File: config.mk
export PLATFORM = asap7
export DESIGN_NAME = key_conditioner
export DESIGN_NICKNAME = d
export VERILOG_FILES = /design/src/rtl/key_conditioner_pkg.sv /design/src/rtl/key_channel.sv /design/src/rtl/key_conditioner.sv
export SDC_FILE = /design/constraint.sdc
export NUM_CORES = 1
export LEC_CHECK = 0
export BUFFER_PORTS_ARGS = -buffer_cell BUFx3_ASAP7_75t_R
export CAP_MARGIN = 10
export CORE_MARGIN = 3
export CORE_UTILIZATION = 65
export CORNER = BC
export DETAILED_ROUTE_END_ITERATION = 6
export GPL_TIMING_DRIVEN = 0
export PLACE_DENSITY = 0.85
export SETUP_SLACK_MARGIN = 15.0
export SKIP_LAST_GASP = 1
export SYNTH_ARGS = -nofsm -noshare
export SYNTH_HDL_FRONTEND = slang
export SYNTH_SLANG_ARGS = --single-unit
File: constraint.sdc
# times in ps, capacitances in fF
create_clock -name clk -period 630 [get_ports clk]
set_input_delay 126 -clock clk [delete_from_list [all_inputs] [get_ports clk]]
set_output_delay 126 -clock clk [all_outputs]
set_load 2 [all_outputs]
File: src/rtl/key_conditioner_pkg.sv
// rtl/key_conditioner_pkg.sv - shared timing defaults and repeat-FSM encoding
package key_conditioner_pkg;

  // Default timing at 50 MHz: 10 ms debounce, 0.5 s first repeat, 0.1 s repeat period
  localparam int DEBOUNCE_CYCLES_DEF = 500000;
  localparam int REPEAT_DELAY_DEF    = 25000000;
  localparam int REPEAT_RATE_DEF     = 5000000;

  localparam logic [1:0] ST_IDLE   = 2'd0;
  localparam logic [1:0] ST_DELAY  = 2'd1;
  localparam logic [1:0] ST_REPEAT = 2'd2;

  function automatic int max_int(input int a, input int b);
    return (a > b) ? a : b;
  endfunction

  function automatic int cnt_width(input int n);
    return (n > 1) ? $clog2(n) : 1;
  endfunction

endpackage

File: src/rtl/key_channel.sv
// rtl/key_channel.sv - one key: synchronizer, debouncer, edge pulses, auto-repeat
module key_channel
  import key_conditioner_pkg::*;
#(
  parameter int DEBOUNCE_CYCLES = DEBOUNCE_CYCLES_DEF,
  parameter int REPEAT_DELAY    = REPEAT_DELAY_DEF,
  parameter int REPEAT_RATE     = REPEAT_RATE_DEF,
  parameter bit REPEAT_EN       = 1'b0
) (
  input  logic clk_i,
  input  logic rst_i,
  input  logic key_n_i,
  output logic level_o,
  output logic press_o,
  output logic release_o,
  output logic repeat_o
);

  localparam int CNT_W  = cnt_width(DEBOUNCE_CYCLES);
  localparam int RCNT_W = cnt_width(max_int(REPEAT_DELAY, REPEAT_RATE));
  localparam logic [CNT_W-1:0]  CNT_LAST   = CNT_W'(DEBOUNCE_CYCLES - 1);
  localparam logic [RCNT_W-1:0] DELAY_LAST = RCNT_W'(REPEAT_DELAY - 1);
  localparam logic [RCNT_W-1:0] RATE_LAST  = RCNT_W'(REPEAT_RATE - 1);

  logic              sync1_q, sync2_q;
  logic              level_q, level_d;
  logic [CNT_W-1:0]  cnt_q, cnt_d;
  logic              press_q, press_d;
  logic              rel_q, rel_d;
  logic              rep_q, rep_d;
  logic [1:0]        state_q, state_d;
  logic [RCNT_W-1:0] rcnt_q, rcnt_d;
  logic              pressed_s;
  logic              accept;

  assign pressed_s = ~sync2_q;
  assign accept    = (pressed_s != level_q) && (cnt_q == CNT_LAST);

  always_comb begin
    level_d = level_q;
    cnt_d   = '0;
    if (pressed_s != level_q) begin
      if (accept) begin
        level_d = pressed_s;
      end else begin
        cnt_d = cnt_q + CNT_W'(1);
      end
    end
    press_d = accept & pressed_s;
    rel_d   = accept & ~pressed_s;
  end

  always_comb begin
    state_d = state_q;
    rcnt_d  = rcnt_q;
    rep_d   = 1'b0;
    case (state_q)
      ST_IDLE: begin
        if (press_d && REPEAT_EN) begin
          state_d = ST_DELAY;
          rcnt_d  = '0;
        end
      end
      ST_DELAY: begin
        if (rcnt_q == DELAY_LAST) begin
          rep_d   = 1'b1;
          rcnt_d  = '0;
          state_d = ST_REPEAT;
        end else begin
          rcnt_d = rcnt_q + RCNT_W'(1);
        end
      end
      ST_REPEAT: begin
        if (rcnt_q == RATE_LAST) begin
          rep_d  = 1'b1;
          rcnt_d = '0;
        end else begin
          rcnt_d = rcnt_q + RCNT_W'(1);
        end
      end
      default: begin
        state_d = ST_IDLE;
        rcnt_d  = '0;
      end
    endcase
    // Release wins over a repeat tick falling due in the same cycle
    if (rel_d) begin
      state_d = ST_IDLE;
      rcnt_d  = '0;
      rep_d   = 1'b0;
    end
  end

  always_ff @(posedge clk_i) begin
    if (rst_i) begin
      sync1_q <= 1'b1;
      sync2_q <= 1'b1;
      level_q <= 1'b0;
      cnt_q   <= '0;
      press_q <= 1'b0;
      rel_q   <= 1'b0;
      rep_q   <= 1'b0;
      state_q <= ST_IDLE;
      rcnt_q  <= '0;
    end else begin
      sync1_q <= key_n_i;
      sync2_q <= sync1_q;
      level_q <= level_d;
      cnt_q   <= cnt_d;
      press_q <= press_d;
      rel_q   <= rel_d;
      rep_q   <= rep_d;
      state_q <= state_d;
      rcnt_q  <= rcnt_d;
    end
  end

  assign level_o   = level_q;
  assign press_o   = press_q;
  assign release_o = rel_q;
  assign repeat_o  = rep_q;

endmodule

File: src/rtl/key_conditioner.sv
// rtl/key_conditioner.sv - N_KEYS independent active-low push-button conditioners
module key_conditioner
  import key_conditioner_pkg::*;
#(
  parameter int                N_KEYS          = 3,
  parameter int                DEBOUNCE_CYCLES = DEBOUNCE_CYCLES_DEF,
  parameter int                REPEAT_DELAY    = REPEAT_DELAY_DEF,
  parameter int                REPEAT_RATE     = REPEAT_RATE_DEF,
  parameter logic [N_KEYS-1:0] REPEAT_EN       = 3'b110
) (
  input  logic              clk,
  input  logic              rst,
  input  logic [N_KEYS-1:0] key_n,
  output logic [N_KEYS-1:0] key_level,
  output logic [N_KEYS-1:0] key_press,
  output logic [N_KEYS-1:0] key_release,
  output logic [N_KEYS-1:0] key_repeat
);

  for (genvar g = 0; g < N_KEYS; g++) begin : g_key
    key_channel #(
      .DEBOUNCE_CYCLES (DEBOUNCE_CYCLES),
      .REPEAT_DELAY    (REPEAT_DELAY),
      .REPEAT_RATE     (REPEAT_RATE),
      .REPEAT_EN       (REPEAT_EN[g])
    ) u_key_channel (
      .clk_i     (clk),
      .rst_i     (rst),
      .key_n_i   (key_n[g]),
      .level_o   (key_level[g]),
      .press_o   (key_press[g]),
      .release_o (key_release[g]),
      .repeat_o  (key_repeat[g])
    );
  end

endmodule
# Word-level counts from Yosys, hierarchy flattened
# Cells that the tools add are included.
[word_totals]
ff_bits = 156
latch_bits = 0
ramBits = 0
romBits = 0
inputBits = 5
output_inout_bits = 12
wordCells = 118
mem_count = 0
[classes]
n_addsub = 6
n_mul = 0
div_mod_pow = 0
order_cmp = 0
eq_ne = 23
shift = 0
n_mux = 28
bitwise = 15
reduce_logical = 19
[op_table]
columns = ["operator", "count"]
rows = [
  ["25-bit one-hot mux with 3 select lines", 3],
  ["25-bit 2-to-1 mux", 8],
  ["25-bit by 1-bit adder with 25-bit output, second input constant", 3],
  ["25-bit by 23-bit equality test with 1-bit output, second input constant", 3],
  ["25-bit equality test, second input constant", 3],
  ["19-bit by 1-bit adder with 19-bit output, second input constant", 3],
  ["19-bit equality test, second input constant", 3],
  ["2-bit one-hot mux with 3 select lines", 2],
  ["2-bit 2-to-1 mux", 5],
  ["2-bit by 1-bit inequality test with 1-bit output, second input constant", 5],
  ["1-bit inverter", 9],
  ["3-bit OR reduction", 3],
  ["2-bit AND reduction", 4],
  ["2-bit OR reduction", 4],
  ["1-bit bitwise AND", 6],
  ["2-bit by 1-bit equality test with 1-bit output, second input constant", 3],
  ["2-bit equality test, second input constant", 3],
  ["2-bit logical NOT", 3],
  ["1-bit 2-to-1 mux", 6],
  ["1-bit one-hot mux with 2 select lines", 3],
  ["3-bit AND reduction", 2],
  ["2-bit one-hot mux with 2 select lines", 1],
  ["1-bit logical AND", 3],
  ["1-bit inequality test", 3],
]

# Logic depth before layout (Yosys ltp)
# Gate-level depths: netlist of run 1.
[depth]
word_depth = 6
mapped_depth = 8
ltp_nobuf = 6

# Hierarchy
# Synthesis of run 1 repeated with hierarchy kept, for this count alone.
[unflattened]
cells_unflattened = 709
hier_area_um2 = 93.385
[modules_own_cells]
columns = ["mod", "instances", "cells_each", "area_per_inst_um2", "seq_area_each_um2"]
rows = [
  ["key_channel (g_key[1].u_key_channel)", 1, 307, 39.264, 15.163],
  ["key_channel (g_key[2].u_key_channel)", 1, 282, 36.610, 15.163],
  ["key_channel (g_key[0].u_key_channel)", 1, 120, 17.511, 6.998],
]

# Worst setup path after synthesis of run 1
# No wires, ideal clock.
[synth_timing]
path_type = "register to register"
startpoint = "reg g_key[0].u_key_channel.cnt_q[0]"
endpoint = "reg g_key[0].u_key_channel.cnt_q[18]"
setup_ps = 15.0
arrival_time_ps = 246.7
required_time_ps = 615.0
path_slack_ps = 368.3
path_stages_with_launch = 7
n_path_buf = 0
period_less_slack_ps = 261.7
cell_sequence = "DFFHQNx1 OR5x1 OR5x1 OR5x1 OR4x1 XOR2x2 AND2x2"
[synth_between]
elab_chain_cells = 3
word_cells_on_any_way = 4
cone_classes = "1 x add/sub; 1 x eq/ne; 2 x reduce/logical"
[synth_rtl]
columns = ["element", "line_no", "text"]
rows = [
  ["start, declared", "key_channel.sv:27", "logic [CNT_W-1:0] cnt_q, cnt_d;"],
  ["start signal, assigned", "key_channel.sv:109", "cnt_q <= cnt_d;"],
  ["parallel branches: the longest is 3 deep, another holds 19-bit by 1-bit adder with 19-bit output", "n/a", ""],
]
# Several ways; the timed one is not identified.
# A chain may end at the register's enable or synchronous reset.

# Worst setup path in the final report of run 1
[layout_timing]
startpoint = "reg g_key[1].u_key_channel.level_q"
endpoint = "out key_level[1]"
[layout_lines]
columns = ["element", "line_no", "text"]
rows = [
  ["start, declared", "key_channel.sv:26", "logic level_q, level_d;"],
  ["start signal, assigned", "key_channel.sv:108", "level_q <= level_d;"],
  ["end, declared", "key_conditioner.sv:14", "output logic [N_KEYS-1:0] key_level,"],
]
# No word-level cell between the ends.

==> flow_summary.toml, run 1 <==
[status]
outcome = "completed"

[final_layout]
area_growth_syn_to_layout_pct = 11.5
n_antenna_cell = 0
final_common_cell = "DFFHQNx1"
layout.cells.non_filler = 805
drive_above_1_share_pct = 27.0
nNetsFinal = 713
mostFrequentLayoutCells = "128 x DFFHQNx1, 79 x AND3x1, 73 x NAND2x1"

[clocking]
cts_inserted_buffers = 17
hold_buffers = 0
insertion_delay_ps = 63
cts_tree = "built"
cts_buffer_depth = 2
cts_setup_buffers = 0
cts.sinks = 128
cts-root-buf = "BUFx4"
cts-resized-gates = 0
htreeDepth = 4
clk_pin_slew_worst_paths_ps = 12

[critical_path]
cp_data_arrival_time_ps = 149
path_cells = "INVx1 > BUFx2 > BUFx3"
path_max_fanout = 4
slowest_delay_ps = 46
cp.required_ps = 504
end_kind = "output port"
critical_path_class = "reg -> out"
cp_slowest_cell = "DFFHQNx1"
start_kind = "register"
reg2reg_slack_ps = 357

[floorplanning]
fp.dieW_um = 17.6
die_h_um = 17.6
rows = 42
dieArea_um2 = 310
initial_core_util_pct = 66.9
io_pins = 17
core-area_um2 = 131

[sta]
slew_viol_final = 0
skew_ps = 4.56
period_minus_slack_ps = 275
max-slew-margin-rel_pct = 82.7
finalSetupViolCount = 0
worst_slack_ps = 355
rsz0062_at_grt = "false"
fmax_mhz = 3640
worst-slew-pin-transition_ps = 55.3
finalCritPeriodShare_pct = 43.6
setup_tns_ps = 0
hold_viol_final = 0

[yosys]
syn_area_per_cell_um2 = 0.130
synth_cell_types = 28
synth_nets = 679
ys_ff_latch = 128
synth_area_um2 = 87.7
synth_cells = 674
synth-seq-area-share_pct = 42.6
ys_warn_count = 1

[flow_run]
max_cap_violations = 0

[worst_hold_path]
hp-class = "reg -> reg"

[global_routing]
grt_max_degree = 17
grt_pass1_wl_um = 2490
grtUsageTotal_pct = 5.96
grt_pass1_vias = 5628
overflow = 0

[route]
drt-initial-drc-count = 193
first_pass_iters = 4
vias = 5992
antenna_left = 0
vias_per_cell = 7.44
drt_wl_total_um = 1510
post_drt_wl_per_cell_um = 1.87
drc = 0

[power]
power_leakage_uw = 0.0622
vdd_drop_max_mv = 3.02
p_per_area_mw_per_mm2 = 7340

[place]
hpwl_um = 1080
place_inst = 773
port_buffers = 15
gp_congestion = 0.544
place_ws_ps = 339
## power by group
part           switching, µW  internal (µW)
combinational           6.45           4.03
sequential             0.916            308
clock                    137            261
total                    144            573
## cells in the mapped netlist, drive strengths merged
library cell	instances	area, µm²
XOR2	15	2.41
OAI21	29	3.38
AND5	3	0.350
NOR2	15	1.31
NAND2	73	6.39
AOI21	10	1.17
OA211	15	1.75
OR4	33	3.37
AND3	79	6.91
DFFHQN	128	37.3
INV	56	2.45
BUF	34	2.55
XNOR2	4	0.642
NOR3	5	0.802
AND2	25	2.19
OA21	16	1.63
AO31	1	0.233
AO21	17	1.49
TIELO	1	0.0437
AND4	15	1.55
NAND3	1	0.160
OR5	22	2.57
OR2	33	2.89
OA31	2	0.437
OR3	42	3.70
## metal layers
layer	GRT usage, %	vias up	wire length [µm]
M7	0	-	6
M5	1.34	4	22
M1	-	2415	-
M2	12.6	3241	571
M6	0	2	0
M3	12.5	296	776
M4	2.30	34	128
## worst max-delay path, delay by kind of cell, from the launching register on
family   cells  cell delay, ps
buf+inv      3              40
flops        1              46
## area by class of cell
cell class	instances	area [µm²]
multi-input combinational	455	45.3
sequential	128	37.3
fill	619	33.3
clock buffer	25	5.66
buffer	34	2.55
inverter	56	2.45
tap	84	2.45
timing repair buffer	15	1.31
clock inverter	7	0.627
tie	1	0.0437
## registers in the layout, indices dropped and copies added (netlist names)
signal,count
g_key.u_key_channel.cnt_q,57
g_key.u_key_channel.level_o,3
g_key.u_key_channel.press_o,3
g_key.u_key_channel.rcnt_q,50
g_key.u_key_channel.release_o,3
g_key.u_key_channel.repeat_o,2
g_key.u_key_channel.state_q,4
g_key.u_key_channel.sync1_q,3
g_key.u_key_channel.sync2_q,3
## metrics by stage
stage	cell area (µm²)	total power (µW)	hold WS, ps	util [%]
6_report	97.7	717	27.1	74.6
5_1_grt	97.7	730	28.6	74.6
4_1_cts	97.7	719	25.6	74.6
3_5_place_dp	91.4	328	30.7	69.8
3_3_place_gp	91.4	328	30.5	69.8
2_1_floorplan	87.7	326	30.4	-
## kinds of logic (layout without fill, tap and decap cells)
kind of cell | count (synthesis) | in the layout | synth area share, %
xor gates and xnor gates | 19 | 19 | 3.48
and+or+nand+nor | 346 | 346 | 36.7
buffers and inverters | 90 | 137 | 5.70
other | 1 | 1 | 0.0499
DFF | 128 | 128 | 42.6
AOI/OAI and AO/OA | 90 | 90 | 11.5
## path summary, 6_finish.rpt
kind | start | end | depth (start not counted)
worst min-delay path | g_key[2].u_key_channel.sync1_q | g_key[2].u_key_channel.sync2_q | 1
worst min register to register | g_key[2].u_key_channel.sync1_q | g_key[2].u_key_channel.sync2_q | 1
worst max register to register | g_key[2].u_key_channel.cnt_q[0] | g_key[2].u_key_channel.rcnt_q[6] | 7
worst max-delay path | g_key[1].u_key_channel.level_o | key_level[1] | 3
No activity file was read; power rests on OpenSTA's default activity.
==> run 2, diff against run 1 <==
ABC_AREA = 1   (was unset)
CORE_UTILIZATION = 57   (was 65)
PLACE_DENSITY = 0.79   (was 0.85)
clock period = 240 ps   (was 630 ps; I/O delays follow)
==> flow_summary.toml, run 2 <==
[sta]
slew_viol_final = 0
rsz0062_at_grt = "true"
skew_ps = 4.91
worst-slew-pin-transition_ps = 74.4
period_minus_slack_ps = 221
fmax_mhz = 4520
finalSetupViolCount = 0
max-slew-margin-rel_pct = 76.7
worst_slack_ps = 18.9
finalCritPeriodShare_pct = 92.1
hold_viol_final = 0

[global_routing]
grt_pass1_vias = 6951
overflow = 0
grt_pass1_wl_um = 3160
grt_max_degree = 17
grtUsageTotal_pct = 5.64

[critical_path]
start_kind = "register"
path_cells = "XNOR2x2 > NAND2x1 > NOR2x1 > NAND3x1 > NAND2x1 > BUFx4f > BUFx6f > AOI21x1"
timing.critical_path.buf_inv = 2
cp_slowest_cell = "DFFHQNx2"
cp_top_family = "simple AND/OR/NAND/NOR gates"
path_max_fanout = 10
worstSetupStartpoint = "g_key[2].u_key_channel.sync2_q"
end_kind = "register"
cp.required_ps = 291
cp_data_arrival_time_ps = 272
r2r_start = "g_key[2].u_key_channel.sync2_q"
reg2reg_slack_ps = 19
critical_path_class = "reg -> reg"
slowest_delay_ps = 50
crit_top_cell = "NAND2x1"

[final_layout]
largest_registers = "g_key.u_key_channel.cnt_q x57, g_key.u_key_channel.rcnt_q x50, g_key.u_key_channel.state_q x4"
mostFrequentLayoutCells = "144 x NAND2x1, 136 x INVx1, 124 x DFFHQNx1"
area_growth_syn_to_layout_pct = 12.2
multi_input_area_um2 = 69.7
nNetsFinal = 1027
n_antenna_cell = 0
layout.cells.non_filler = 1139
drive_above_1_share_pct = 23.3
nFillCells = 1057
final_common_cell = "NAND2x1"
top_register = "g_key.u_key_channel.cnt_q"
largest_reg_flops = 57
seq_area_um2 = 37.4

[yosys]
synth_cells = 966
yosys-top-cells-area = "DFFHQNx1 32%, NAND2x1 11%, NOR2x1 9.5%, NAND3x1 7.2%, AOI21x1 6.5%"
synth.most_common_cell = "NAND2x1"
syn_area_per_cell_um2 = 0.120
ys_warn_count = 1
synthFlopType = "DFFHQNx1"
ys_ff_latch = 128
synth-seq-area-share_pct = 32.1
yosys.area.top_type = "DFFHQNx1"
synth_top_area_share_pct = 32.1
synth_area_um2 = 116
synth_cell_types = 35
ys_top_cells_by_count = "145 x NAND2x1, 138 x INVx1, 128 x DFFHQNx1, 126 x NOR2x1, 65 x AOI21x1"
synth_nets = 971
async_reset_ff_share_pct = 0

[clocking]
htreeDepth = 4
cts_tree = "built"
cts_inserted_buffers = 17
cts_buffer_depth = 2
cts-root-buf = "BUFx4"
insertion_delay_ps = 63
cts.sinks = 128
clk_pin_slew_worst_paths_ps = 14

[route]
drc = 0
post_drt_wl_per_cell_um = 1.64
drt_wl_total_um = 1870
vias_per_cell = 6.50
first_pass_iters = 4
drt-initial-drc-count = 135
vias = 7409
antenna_left = 0

[place]
gp_congestion = 0.545
place_ws_ps = -4.48
place_inst = 1084
hpwl_um = 1360
port_buffers = 14

[power]
p_seq_share_pct = 40.6
internal_power_uw = 1580
vdd_drop_max_mv = 7.29
p_comb_share_pct = 1.9
power_leakage_uw = 0.0838
swShare_pct = 20.9
p_per_area_mw_per_mm2 = 15300
clockPowerShare_pct = 57.5
switching_power_uw = 416

[floorplanning]
fp.dieW_um = 20.3
rows = 52
dieArea_um2 = 411
io_pins = 17
initial_core_util_pct = 58.1
core-area_um2 = 200
die_h_um = 20.3

[worst_hold_path]
min_from = "rst"
hp-class = "in -> reg"

[flow_run]
max_cap_violations = 0

[status]
outcome = "completed"
run 2: power by group through the flow:
| stage | clock network (µW) | registers, µW | logic [µW] |
|---|---|---|---|
| after floorplan | 0 | 834 | 30.2 |
| after global placement | 0 | 835 | 35.2 |
| after detailed placement | 0 | 835 | 35.4 |
| after CTS | 1150 | 810 | 36.9 |
| after global routing | 1180 | 809 | 39.8 |
| final | 1150 | 809 | 37.9 |
run 2: area by class of cell:
class | instances | share of cell area [%]
buffer | 38 | 2.97
clock buffer | 25 | 4.67
clock inverter | 7 | 0.603
inverter | 141 | 4.85
multi-input combinational | 658 | 53.4
sequential | 128 | 28.6
tap | 104 | 2.32
tie | 1 | 0.0335
timing repair buffer | 37 | 2.49
run 2: timing repair:
| item | CTS | global route |
|---|---|---|
| hold endpoints to repair | 3 | 0 |
| pin swaps | 4 | 8 |
| gates cloned | 0 | 0 |
| gates resized for setup | 9 | 17 |
| setup buffers | 5 | 15 |
| hold buffers | 3 | 0 |
| setup endpoints to repair | 48 | 63 |
run 2: path summary, 6_finish.rpt:
path | end | cells after the start
max reg2reg | g_key[2].u_key_channel.rcnt_q[16] | 8
max | g_key[2].u_key_channel.rcnt_q[16] | 8
min reg2reg | g_key[0].u_key_channel.sync2_q | 1
min | g_key[2].u_key_channel.press_o | 2
run 2: metrics by stage:
stage / total power (µW) / utilization (%) / instance area [µm²] / setup TNS (ps) / hold slack (ps)
finish: 1990 / 65.2 / 130 / 0 / 2.98
detailed placement: 870 / 60.2 / 121 / -23.5 / 30.7
global route: 2030 / 65.2 / 130 / 0 / 2.81
CTS: 2000 / 64.2 / 128 / 0 / 2.94
floorplan: 865 / - / 116 / 0 / 30.4
global placement: 870 / 60.2 / 121 / -13.1 / 30.6
run 2: cell families after synthesis:
logic type / Yosys count / synth area share, %
other: 1 / 0.0376
XOR/XNOR: 31 / 4.28
AND/OR/NAND/NOR: 498 / 42.6
buffers and inverters: 179 / 8.49
flip-flops: 128 / 32.1
AO/OA/AOI/OAI: 129 / 12.5
run 2: worst reg2reg max path, stage by stage (launching register included):
cell      delay [ps]
DFFHQNx2          50
XNOR2x2           31
NAND2x1           11
NOR2x1            20
NAND3x1           23
NAND2x1           12
BUFx4f            23
BUFx6f            25
AOI21x1           15
run 2: layer usage:
layer  up-vias  global-route usage, %  routed length, µm
M7           -                      0                  0
M5           0                  0.897                 17
M6           0                      0                  0
M1        3156                      -                  -
M2        4022                   12.9                800
M4          26                   1.77                106
M3         205                   11.6                940
